<file path="config.mk">
export PLATFORM = ihp-sg13g2
export DESIGN_NAME = wfull_ctrl
export DESIGN_NICKNAME = d
export VERILOG_FILES = /design/src/rtl/wfull_ctrl.sv
export SDC_FILE = /design/constraint.sdc
export NUM_CORES = 1
export LEC_CHECK = 0
export BUFFER_PORTS_ARGS = -buffer_cell sg13g2_buf_2
export CAP_MARGIN = 5
export CORE_UTILIZATION = 40
export DETAILED_ROUTE_END_ITERATION = 6
export PLACE_DENSITY_LB_ADDON = 0.25
export SLEW_MARGIN = 20
export SYNTH_ARGS = -nofsm -noshare
export SYNTH_HDL_FRONTEND = slang
export SYNTH_SLANG_ARGS = --single-unit
</file>
<file path="constraint.sdc">
create_clock -name wclk -period 5.2 [get_ports wclk]
set_input_delay 0.52 -clock wclk [delete_from_list [all_inputs] [get_ports wclk]]
set_output_delay 0.52 -clock wclk [all_outputs]
set_load 0.1 [all_outputs]
</file>
<file path="src/rtl/wfull_ctrl.sv">
// rtl/wfull_ctrl.sv - write-domain pointer, full, almost-full, level and overflow control
// Synchronises the read Gray pointer into wclk and derives all write-side status from it.
module wfull_ctrl #(
  parameter int ASIZE       = 4,
  parameter int SYNC_STAGES = 2
) (
  input  logic             wclk,
  input  logic             wrst_n,
  input  logic             wen,
  input  logic [ASIZE:0]   rptr_gray,
  input  logic [ASIZE:0]   afull_thresh,
  input  logic             ovf_clr,
  output logic [ASIZE:0]   wptr,
  output logic [ASIZE-1:0] waddr,
  output logic             wfull,
  output logic             walmost_full,
  output logic [ASIZE:0]   wlevel,
  output logic             wovf
);

  logic [ASIZE:0] r_sync [SYNC_STAGES];
  logic [ASIZE:0] r_bin;
  logic [ASIZE:0] r_gray;
  logic [ASIZE:0] r_level;
  logic           r_full;
  logic           r_afull;
  logic           r_ovf;

  logic [ASIZE:0] w_rq;
  logic [ASIZE:0] w_rbin;
  logic [ASIZE:0] w_bin_next;
  logic [ASIZE:0] w_gray_next;
  logic [ASIZE:0] w_lvl_next;
  logic           w_wacc;
  logic           w_full_next;

  // Plain flop chain: nothing combinational may sit between stages.
  always_ff @(posedge wclk or negedge wrst_n) begin
    if (!wrst_n) begin
      for (int i = 0; i < SYNC_STAGES; i++) r_sync[i] <= '0;
    end else begin
      r_sync[0] <= rptr_gray;
      for (int i = 1; i < SYNC_STAGES; i++) r_sync[i] <= r_sync[i-1];
    end
  end

  assign w_rq = r_sync[SYNC_STAGES-1];

  // Binary bit i is the XOR of Gray bits i..ASIZE.
  always_comb begin
    w_rbin = '0;
    for (int i = 0; i <= ASIZE; i++) w_rbin[i] = ^(w_rq >> i);
  end

  assign w_wacc      = wen & ~r_full;
  assign w_bin_next  = r_bin + {{ASIZE{1'b0}}, w_wacc};
  assign w_gray_next = w_bin_next ^ (w_bin_next >> 1);
  assign w_lvl_next  = w_bin_next - w_rbin;
  assign w_full_next = (w_gray_next[ASIZE:ASIZE-1] == ~w_rq[ASIZE:ASIZE-1]) &&
                       (w_gray_next[ASIZE-2:0] == w_rq[ASIZE-2:0]);

  always_ff @(posedge wclk or negedge wrst_n) begin
    if (!wrst_n) begin
      r_bin   <= '0;
      r_gray  <= '0;
      r_level <= '0;
      r_full  <= 1'b0;
      r_afull <= 1'b0;
      r_ovf   <= 1'b0;
    end else begin
      r_bin   <= w_bin_next;
      r_gray  <= w_gray_next;
      r_level <= w_lvl_next;
      r_full  <= w_full_next;
      r_afull <= (w_lvl_next >= afull_thresh);
      // A set on the same edge as a clear wins.
      r_ovf   <= (wen & r_full) | (r_ovf & ~ovf_clr);
    end
  end

  assign wptr         = r_gray;
  assign waddr        = r_bin[ASIZE-1:0];
  assign wfull        = r_full;
  assign walmost_full = r_afull;
  assign wlevel       = r_level;
  assign wovf         = r_ovf;

endmodule

</file>
After elaboration in Yosys (flattened, before gate mapping)
Index checks and enable logic that the tools add are counted.

storage, ports and cells
  flip-flop bits (word level) = 28
  bits of input ports = 14
  output and inout bits = 17
  word-level logic and storage cells = 27

cells by class
  $add $sub $neg = 2
  order comparisons = 1
  equal/unequal tests = 2
  bitwise gates (word level) = 8
  reductions and logical operators = 6

operators by type and width
  operator                                      count
  5-bit XOR reduction                           5
  5-bit by 1-bit adder with 5-bit output        1
  5-bit >= comparator                           1
  5-bit subtractor                              1
  5-bit by 4-bit bitwise XOR with 5-bit output  1
  1-bit bitwise AND                             3
  3-bit == test                                 1
  2-bit == test                                 1
  1-bit inverter                                2
  2-bit inverter                                1
  1-bit logical AND                             1
  1-bit bitwise OR                              1

Logic depth before layout (Yosys ltp)
Gate-level depths: netlist of the first run.

  word-level depth = 6
  mapped depth = 11
  mapped depth without buffers = 9

Worst setup path after synthesis of the first run
Ideal clock, no wire load.

  path type = reg2reg
  from = reg r_bin[0]
  to = reg r_afull (netlist: walmost_full)
  library setup time = 117 ps
  arrival = 2,016 ps
  data required time = 5,083 ps
  setup slack = 3,067 ps
  stages on the path, launching flop included = 11
  buffers on the path = 1
  period minus slack after synthesis = 2,133 ps
  cells stage by stage = dfrbpq_1 buf_8 nand3b_1 o21ai_1 nand3_1 a221oi_1 or3_2 nor4_1 or4_1 nor4_2 a21o_1

on the way
  word-level cells in the longest chain between the ends = 3

RTL lines
  item                                    RTL line  text
  start, declared                         22        logic [ASIZE:0] r_bin;
  start signal, assigned                  71        r_bin <= w_bin_next;
  5-bit by 1-bit adder with 5-bit output  56        assign w_bin_next = r_bin + {{ASIZE{1'b0}}, w_wacc};
  5-bit subtractor                        58        assign w_lvl_next = w_bin_next - w_rbin;
  5-bit >= comparator                     75        r_afull <= (w_lvl_next >= afull_thresh);
  end signal, assigned                    75
  end, declared                           26        logic r_afull;

Every way passes these cells.

Final worst setup path of the first run
  from = in wen
  to = reg r_afull (netlist: walmost_full)

on the way
  word-level cells in the longest chain between the ends = 4

RTL lines
  item                                    RTL line  text
  start, declared                         9         input logic wen,
  1-bit bitwise AND                       55        assign w_wacc = wen & ~r_full;
  5-bit by 1-bit adder with 5-bit output  56
  5-bit subtractor                        58
  5-bit >= comparator                     75

Every way passes these cells.

==> impl_metrics.json, run 1 <==
{
  "fin_nets": 270,
  "reg2reg_slack_ps": 3140,
  "p_clk_frac": 0.069,
  "dp.cells": 249,
  "p_per_area_nw_per_um2": 309,
  "grt_max_degree": 9,
  "r2r_cells": 9,
  "grt_pass1_vias": 1576,
  "avgSynthCellArea_sq_um": 15.4,
  "peakVddDrop_uv": 2020,
  "ys.flop_type": "dfrbpq_1",
  "drt_iter0_markers": 69,
  "via_per_inst": 6.23,
  "drive_above_1_share": 0.157,
  "cts_made_buffers": 5,
  "ff_latch_area_sq_um": 1320,
  "r2r-end": "walmost_full$_DFF_PN0_",
  "vias": 1589,
  "overflow": 0,
  "die_w_microns": 126,
  "place_hpwl_mm": 4.36,
  "hold_ws_ps": 197,
  "clock_path_buffers": 2,
  "drv_fanout": 0,
  "grt_pass1_wl_mm": 9.14,
  "setup_tns_ps": 0,
  "fin_cells": 255,
  "port_buffers": 30,
  "rows": 23,
  "fin_crit_ps": 2140,
  "clk_pin_slew_ps": 50,
  "fillers": 476,
  "yosys_warnings": 1,
  "cts_hold_buffers": 0,
  "seqPwrFrac": 0.360,
  "worst-slew-pin-transition_ps": 301,
  "wire_per_inst_microns": 21.7,
  "hold_depth": 0,
  "cts-root-buf": "buf_4",
  "p_int_uw": 611,
  "period_share": 0.412,
  "cts_sinks": 27,
  "drc": 0,
  "htreeDepth": 2,
  "synth.distinct_cells": 31,
  "path_class": "in2reg",
  "clk_latency_ps": 190,
  "drv_cap": 0,
  "hold_class": "reg2reg",
  "switching_power_uw": 520,
  "power.leakage_uw": 0.277,
  "syn_inst": 215,
  "dr.pass1.iters": 4,
  "ys_ff_latch": 27,
  "worstPathArrival_ps": 2230,
  "hold_path.startpoint": "r_sync[9]$_DFF_PN0_",
  "final_common_cell": "buf_2",
  "gp_congestion": 0.463,
  "whs_endpoint": "w_rq[4]$_DFF_PN0_",
  "taps": 0,
  "reg2reg_from": "r_bin[0]$_DFF_PN0_",
  "wl_mm": 5.52,
  "finalSetupViolations": 0,
  "netlist_area_sq_um": 3310,
  "areaGrowthSynthToFinish_pct": 10.8,
  "cts-resized-gates": 0,
  "ant_nets": 0,
  "p_comb_frac": 0.571,
  "ys_seq_area_frac": 0.400,
  "relSlewSlack": 0.880,
  "diodes": 0,
  "rsz0062_at_grt": "no",
  "final_cell_mix": "buf_2, dfrbpq_1, xnor2_1",
  "initial_core_util": 0.422,
  "multi_input_area_sq_um": 1800,
  "fin_util": 0.467,
  "startpoint_type": "input pin",
  "syn_nets": 229,
  "cts_setup_buffers": 0,
  "slew_viol_final": 0,
  "finalHoldViolCount": 0,
  "io_pins": 31,
  "dieArea_sq_um": 15900,
  "grt_usage": 0.0503,
  "fmax_ghz": 0.467,
  "antenna_found_initial": 0,
  "cp_data_required_time_ps": 5280,
  "skew_ps": 5.57,
  "die_h_microns": 126,
  "outcome": "complete, no violations",
  "cts_tree": "built",
  "path_max_fanout": 5,
  "core_sq_um": 7850,
  "cp-end-kind": "flip-flop",
  "swShare": 0.460
}
==> cell families (layout without fill, tap and decap cells) <==
kind of cell | Yosys count | in the layout | synth area share
and+or+nand+nor | 89 | 89 | 0.261
DFF | 27 | 27 | 0.400
muxes | 4 | 4 | 0.0219
AOI/OAI and AO/OA | 41 | 41 | 0.135
xor gates and xnor gates | 29 | 29 | 0.127
buffers and inverters | 25 | 65 | 0.0554
==> power groups by stage <==
stage	Sequential [uW]	Clock (uW)	Combinational, uW
3_5_place_dp	410	0	646
4_1_cts	408	81.2	648
3_3_place_gp	411	0	643
6_report	407	77.9	646
2_1_floorplan	618	0	323
5_1_grt	413	88.0	702
==> final cells by class <==
cell class,count,share of cell area
flip-flops and latches,27,0.361
clock inverters,1,0.00149
inverters,12,0.0178
multi-input cells,163,0.492
clock buffers,5,0.0198
repair buffers,47,0.108
==> cell usage after synthesis (all sizes together) (3+ instances only) <==
| master | n | area, sq um |
|---|---|---|
| nor2 | 12 | 87.1 |
| a221oi | 6 | 87.1 |
| xnor2 | 25 | 363 |
| buf | 13 | 118 |
| a21o | 8 | 102 |
| nand4 | 8 | 87.1 |
| inv | 12 | 65.3 |
| o21ai | 14 | 127 |
| nand2 | 13 | 94.3 |
| nor4 | 8 | 98.0 |
| nand3 | 6 | 54.4 |
| nor2b | 5 | 45.4 |
| a22oi | 4 | 43.4 |
| a21oi | 9 | 87.1 |
| and2 | 4 | 36.3 |
| or2 | 6 | 54.4 |
| nand2b | 5 | 45.4 |
| dfrbpq | 27 | 1320 |
| and3 | 3 | 38.1 |
| nor3 | 12 | 123 |
| xor2 | 4 | 58.1 |
| mux2 | 4 | 72.6 |
==> critical path: stages <==
cell and delay, ps:
buf_2 70, nand3b_1 260, o21ai_1 270, nand3_1 130, a221oi_1 280, or3_2 210
nor4_1 50, or4_1 220, nor4_2 130, a21o_1 90
==> worst max path at each step <==
| stage | end | cells after the start | startpoint | slack [ps] |
|---|---|---|---|---|
| final | walmost_full$_DFF_PN0_ | 10 | wen | 3060 |
| after global routing | walmost_full$_DFF_PN0_ | 11 | wen | 2910 |
| after detailed placement | walmost_full$_DFF_PN0_ | 10 | wen | 2890 |
| after CTS | walmost_full$_DFF_PN0_ | 10 | wen | 3100 |
| after floorplan | walmost_full$_DFF_PN0_ | 10 | r_bin[0]$_DFF_PN0_ | 3070 |
| after global placement | walmost_full$_DFF_PN0_ | 11 | wen | 2900 |
==> metal layers <==
metal   wire, microns  global-route usage  share of wire  up-vias
Metal1              -                   -              -      865
Metal2           3000               0.133           0.54      693
Metal3           2410              0.0753           0.44       31
Metal4            110                   0          0.020        0
Metal5              0                   0              0        -
==> state kept, by name (all words and copies together) (netlist names) <==
signal / cells
r_bin: 5
wlevel: 5
w_rq: 5
walmost_full: 1
r_sync: 5
wfull: 1
wptr: 4
wovf: 1
==> stage by stage <==
stage | setup WS (ps) | area (sq um) | power (uW)
2_1_floorplan | 3070 | 3310 | 940
3_3_place_gp | 2900 | 3590 | 1050
3_5_place_dp | 2890 | 3590 | 1060
4_1_cts | 3100 | 3660 | 1140
5_1_grt | 2910 | 3660 | 1200
6_report | 3060 | 3660 | 1130
Power figures use the tool's default switching activity.
==> run 2: changes to the inputs <==
==> constraint.sdc (replaced) <==
create_clock -name wclk -period 2.1 [get_ports wclk]
set_input_delay 0.21 -clock wclk [delete_from_list [all_inputs] [get_ports wclk]]
set_output_delay 0.21 -clock wclk [all_outputs]
set_load 0.1 [all_outputs]
==> impl_metrics.json, run 2 (synthesized netlist as in run 1, its figures left out) <==
{
  "rows": 23,
  "core_sq_um": 7850,
  "cp_num_buf_inv": 0,
  "drc": 0,
  "htreeDepth": 2,
  "power.leakage_uw": 0.271,
  "cts-resized-gates": 0,
  "path_max_fanout": 7,
  "cts_sinks": 27,
  "diodes": 0,
  "cts-root-buf": "buf_4",
  "taps": 0,
  "hold_class": "in2reg",
  "power_uw": 2840,
  "placed_area_sq_um": 3630,
  "grt_pass1_wl_mm": 9.38,
  "outcome": "complete, no violations",
  "p_per_area_nw_per_um2": 764,
  "io_pins": 31,
  "dieArea_sq_um": 15900,
  "drv_fanout": 0,
  "overflow": 0,
  "port_buffers": 30,
  "swShare": 0.460,
  "cts_made_buffers": 5,
  "cpPeakStageDelay_ps": 270,
  "hold_ws_ps": 98.8,
  "skew_ps": 4.54,
  "finalSetupViolations": 0,
  "antenna_found_initial": 0,
  "die_w_microns": 126,
  "setup_tns_ps": 0,
  "switching_power_uw": 1310,
  "dr.pass1.iters": 4,
  "seqPwrFrac": 0.354,
  "crit_path_start": "w_rq[4]$_DFF_PN0_",
  "drv_cap": 0,
  "drt_iter0_markers": 111,
  "ant_nets": 0,
  "final_common_cell": "buf_2",
  "gp_congestion": 0.471,
  "initial_core_util": 0.422,
  "p_comb_frac": 0.571,
  "clk_pin_slew_ps": 50,
  "hold_path.startpoint": "rptr_gray[0]",
  "areaGrowthSynthToFinish_pct": 12.4,
  "crit_chain": "xor2_1 > xnor2_1 > nand4_1 > nand4_1 > nor3_2 > nor4_1 > or4_1 > nor4_2 > a21o_1",
  "cts_tree": "built",
  "fillers": 489,
  "grt_max_degree": 9,
  "fin_nets": 275,
  "drive_above_1_share": 0.160,
  "relSlewSlack": 0.872,
  "cp_top_family": "simple AND/OR/NAND/NOR gates",
  "wl_mm": 5.84,
  "p_clk_frac": 0.075,
  "cp_data_required_time_ps": 2180,
  "fin_crit_ps": 1930,
  "peakVddDrop_uv": 5020,
  "final_cell_mix": "buf_2, dfrbpq_1, xnor2_1",
  "vias": 1621,
  "finalHoldViolCount": 0,
  "cts_hold_buffers": 0,
  "rsz0062_at_grt": "no",
  "startpoint_type": "flip-flop",
  "slew_viol_final": 0,
  "stdcell_area_sq_um": 3720,
  "p_int_uw": 1530,
  "via_per_inst": 6.19,
  "grt_usage": 0.0524,
  "die_h_microns": 126,
  "clock_path_buffers": 2,
  "worstPathArrival_ps": 2010,
  "grt_pass1_vias": 1559,
  "reg2reg_from": "w_rq[4]$_DFF_PN0_",
  "crit_path_frequent_cell": "nand4_1",
  "cts_setup_buffers": 0,
  "worst-slew-pin-transition_ps": 321,
  "critPathSlowestCell": "xor2_1",
  "period_share": 0.917,
  "wire_per_inst_microns": 22.3,
  "path_class": "reg2reg",
  "cp-end-kind": "flip-flop",
  "place_hpwl_mm": 4.63,
  "fmax_ghz": 0.519,
  "clk_latency_ps": 200
}
run 2: cell types whose count changed in the layout (fill, tap and decap cells not counted):
cell and delta:
buf_1 +6, buf_2 +1, dfrbpq_1 -1, dfrbpq_2 +1
run 2: worst paths after layout:
path	endpoint	slack, ps	depth (start not counted)
max	walmost_full$_DFF_PN0_	170	9
max reg2reg	walmost_full$_DFF_PN0_	170	9
max in group asynchronous	w_rq[0]$_DFF_PN0_	1350	3
min reg2reg	w_rq[1]$_DFF_PN0_	200	0
min	r_sync[5]$_DFF_PN0_	100	1
min in group asynchronous	r_bin[3]$_DFF_PN0_	250	1
run 2: layer usage:
layer	routed length (microns)	up-vias	global-route usage
Metal5	0	-	0
Metal4	178	0	0
Metal3	2610	40	0.0805
Metal2	3050	712	0.136
Metal1	-	869	-
run 2: cell type report:
type	instances	area [sq um]	share of cell area
clock inverters	1	5.44	0.00146
repair buffers	52	434	0.117
multi-input cells	163	1800	0.485
clock buffers	7	87.1	0.0234
flip-flops and latches	27	1320	0.356
inverters	12	65.3	0.0176
run 2: stage by stage:
stage / setup slack, ps / util / instances
floorplan: 52.2 / - / 215
global placement: 176 / 0.462 / 254
detailed placement: 135 / 0.462 / 254
CTS: 169 / 0.474 / 262
global route: 8.72 / 0.474 / 262
finish: 174 / 0.474 / 262
run 2: worst reg2reg max path, stage by stage, from the launching register on:
cell and delay, ps:
dfrbpq_1 260, xor2_1 270, xnor2_1 270, nand4_1 110
nand4_1 130, nor3_2 240, nor4_1 80, or4_1 230
nor4_2 130, a21o_1 90
run 2: power groups by stage:
stage | Sequential, uW | Clock (uW) | Combinational (uW)
after floorplan | 1530 | 0 | 799
after global placement | 1010 | 0 | 1620
after detailed placement | 1020 | 0 | 1620
after CTS | 1010 | 224 | 1630
after global routing | 1020 | 240 | 1750
final | 1010 | 214 | 1620
==> run 3: changes to the inputs <==
--- a/config.mk
+++ b/config.mk
@@ -5,11 +5,12 @@
 export SDC_FILE = /design/constraint.sdc
 export NUM_CORES = 1
 export LEC_CHECK = 0
+export ABC_AREA = 1
 export BUFFER_PORTS_ARGS = -buffer_cell sg13g2_buf_2
 export CAP_MARGIN = 5
-export CORE_UTILIZATION = 40
+export CORE_UTILIZATION = 53
 export DETAILED_ROUTE_END_ITERATION = 6
-export PLACE_DENSITY_LB_ADDON = 0.25
+export PLACE_DENSITY = 0.8
 export SLEW_MARGIN = 20
 export SYNTH_ARGS = -nofsm -noshare
 export SYNTH_HDL_FRONTEND = slang
==> impl_metrics.json, run 3 <==
{
  "crit_path_frequent_cell": "nand2_2",
  "critPathSlowestCell": "xnor2_1",
  "startpoint_type": "flip-flop",
  "synth_largest_area_cell": "dfrbpq_1",
  "port_buffers": 30,
  "ant_nets": 0,
  "hold_path.startpoint": "rptr_gray[0]",
  "cp-end-kind": "flip-flop",
  "taps": 0,
  "whs_endpoint": "r_sync[5]$_DFF_PN0_",
  "synth.distinct_cells": 18,
  "cts-root-buf": "buf_2",
  "fin_cells": 163,
  "grt_pass1_vias": 882,
  "stdcell_area_sq_um": 2600,
  "slew_viol_final": 0,
  "die_w_microns": 100,
  "fmax_ghz": 0.607,
  "path_max_fanout": 6,
  "dp.cells": 157,
  "grt_pass1_wl_mm": 5.52,
  "finalSetupViolations": 0,
  "core_sq_um": 3920,
  "avgSynthCellArea_sq_um": 18.2,
  "grt_usage": 0.0524,
  "areaGrowthSynthToFinish_pct": 15.3,
  "period_share": 0.785,
  "placed_area_sq_um": 2550,
  "gp_congestion": 0.475,
  "overflow": 0,
  "wl_mm": 3.43,
  "rsz0062_at_grt": "no",
  "peakVddDrop_uv": 9400,
  "r2r_cells": 13,
  "wire_per_inst_microns": 21.1,
  "syn_inst": 124,
  "netlist_area_sq_um": 2260,
  "post-synth-top-count-cell": "dfrbpq_1",
  "drv_cap": 0,
  "setup_tns_ps": 0,
  "cts-resized-gates": 0,
  "cp_top_family": "simple AND/OR/NAND/NOR gates",
  "worstPathArrival_ps": 1750,
  "outcome": "complete, no violations",
  "drc": 0,
  "worst-slew-pin-transition_ps": 309,
  "cts_sinks": 27,
  "initial_core_util": 0.576,
  "reg2reg_from": "wfull$_DFF_PN0_",
  "drive_above_1_share": 0.362,
  "p_per_area_nw_per_um2": 921,
  "dieArea_sq_um": 10100,
  "synthTopCellsByArea": "dfrbpq_1, nand3_1, nand2_2",
  "cts_tree": "built",
  "cts_setup_buffers": 0,
  "crit_chain": "inv_4 > nand3_1 > xnor2_1 > xnor2_1 > nand2_2 > nand3_1 > nand3_1 > nand2_2 > nand2_2 > nand2_2 > nand2_2 > nand2_2 > nand2_2",
  "ys_top_cells_by_count": "dfrbpq_1, nand2_1, nand3_1",
  "clock_path_buffers": 2,
  "skew_ps": 2.68,
  "clk_latency_ps": 200,
  "htreeDepth": 2,
  "cpPeakStageDelay_ps": 310,
  "clk_pin_slew_ps": 70,
  "vias": 883,
  "r2r-end": "walmost_full$_DFF_PN0_",
  "dr.pass1.iters": 4,
  "hold_ws_ps": 83.7,
  "die_h_microns": 100,
  "yosys_warnings": 1,
  "cp_data_required_time_ps": 2200,
  "syn_nets": 138,
  "hold_class": "in2reg",
  "final_cell_mix": "buf_2, dfrbpq_1, nand3_1, nand2_1, nand2_2",
  "fin_crit_ps": 1650,
  "finalHoldViolCount": 0,
  "fillers": 191,
  "cts_hold_buffers": 0,
  "power.leakage_uw": 0.0982,
  "fin_nets": 178,
  "via_per_inst": 5.42,
  "hold_depth": 1,
  "diodes": 0,
  "rows": 16,
  "relSlewSlack": 0.877,
  "grt_max_degree": 9,
  "antenna_found_initial": 0,
  "cts_made_buffers": 5,
  "place_hpwl_mm": 2.76,
  "ys_ff_latch": 27,
  "ys.flop_type": "dfrbpq_1",
  "synth_top_area_frac": 0.586,
  "ys_seq_area_frac": 0.586,
  "drv_fanout": 0,
  "io_pins": 31,
  "drt_iter0_markers": 51,
  "path_class": "reg2reg",
  "reg2reg_slack_ps": 450,
  "final_common_cell": "buf_2",
  "cp_num_buf_inv": 1
}
-- run 3: how the worst max path moves through the flow --
| stage | startpoint | cells past startpoint | end | slack (ps) |
|---|---|---|---|---|
| after detailed placement | wen | 13 | walmost_full$_DFF_PN0_ | 430 |
| after CTS | wfull$_DFF_PN0_ | 13 | walmost_full$_DFF_PN0_ | 470 |
| after global placement | wen | 13 | walmost_full$_DFF_PN0_ | 490 |
| final | wfull$_DFF_PN0_ | 13 | walmost_full$_DFF_PN0_ | 450 |
| after global routing | wfull$_DFF_PN0_ | 13 | walmost_full$_DFF_PN0_ | 270 |
| after floorplan | r_bin[0]$_DFF_PN0_ | 12 | walmost_full$_DFF_PN0_ | 350 |
-- run 3: metal layers --
layer / up-vias / routed length [microns] / global-route usage
Metal2: 374 / 1960 / 0.147
Metal3: 18 / 1370 / 0.0723
Metal1: 491 / - / -
Metal5: - / 0 / 0
Metal4: 0 / 99 / 0
-- run 3: worst reg2reg max path, stage by stage, from the launching register on --
cell and delay [ps]:
dfrbpq_1 220, inv_4 30, nand3_1 140, xnor2_1 310
xnor2_1 230, nand2_2 100, nand3_1 60, nand3_1 140
nand2_2 80, nand2_2 60, nand2_2 40, nand2_2 50
nand2_2 40, nand2_2 40
-- run 3: kinds of logic (layout without fill, tap and decap cells) --
kind of cell,count (synthesis),in the layout,synth area share
and+or+nand+nor,67,67,0.273
xor gates and xnor gates,13,13,0.0836
buffers and inverters,13,52,0.0378
AOI/OAI and AO/OA,4,4,0.0193
DFF,27,27,0.586
-- run 3: power breakdown --
part / switching (uW) / total [uW] / internal, uW
Sequential: 50.9 / 983 / 932
Combinational: 938 / 1270 / 328
Clock: 96.8 / 146 / 49.3
Total: 1090 / 2400 / 1310
-- run 3: final cells by class --
type / instances / area, sq um / share of cell area
Clock inverter: 1 / 5.44 / 0.00209
Clock buffer: 5 / 45.4 / 0.0174
Sequential cell: 27 / 1320 / 0.508
Multi-Input combinational cell: 84 / 849 / 0.326
Timing Repair Buffer: 33 / 294 / 0.113
Inverter: 13 / 85.3 / 0.0328
-- run 3: through the flow --
step	worst slack [ps]	total power [uW]	util
after floorplan	346	2030	-
after detailed placement	430	2270	0.651
after global routing	265	2530	0.664
after CTS	472	2420	0.664
after global placement	488	2240	0.651
final	452	2400	0.664
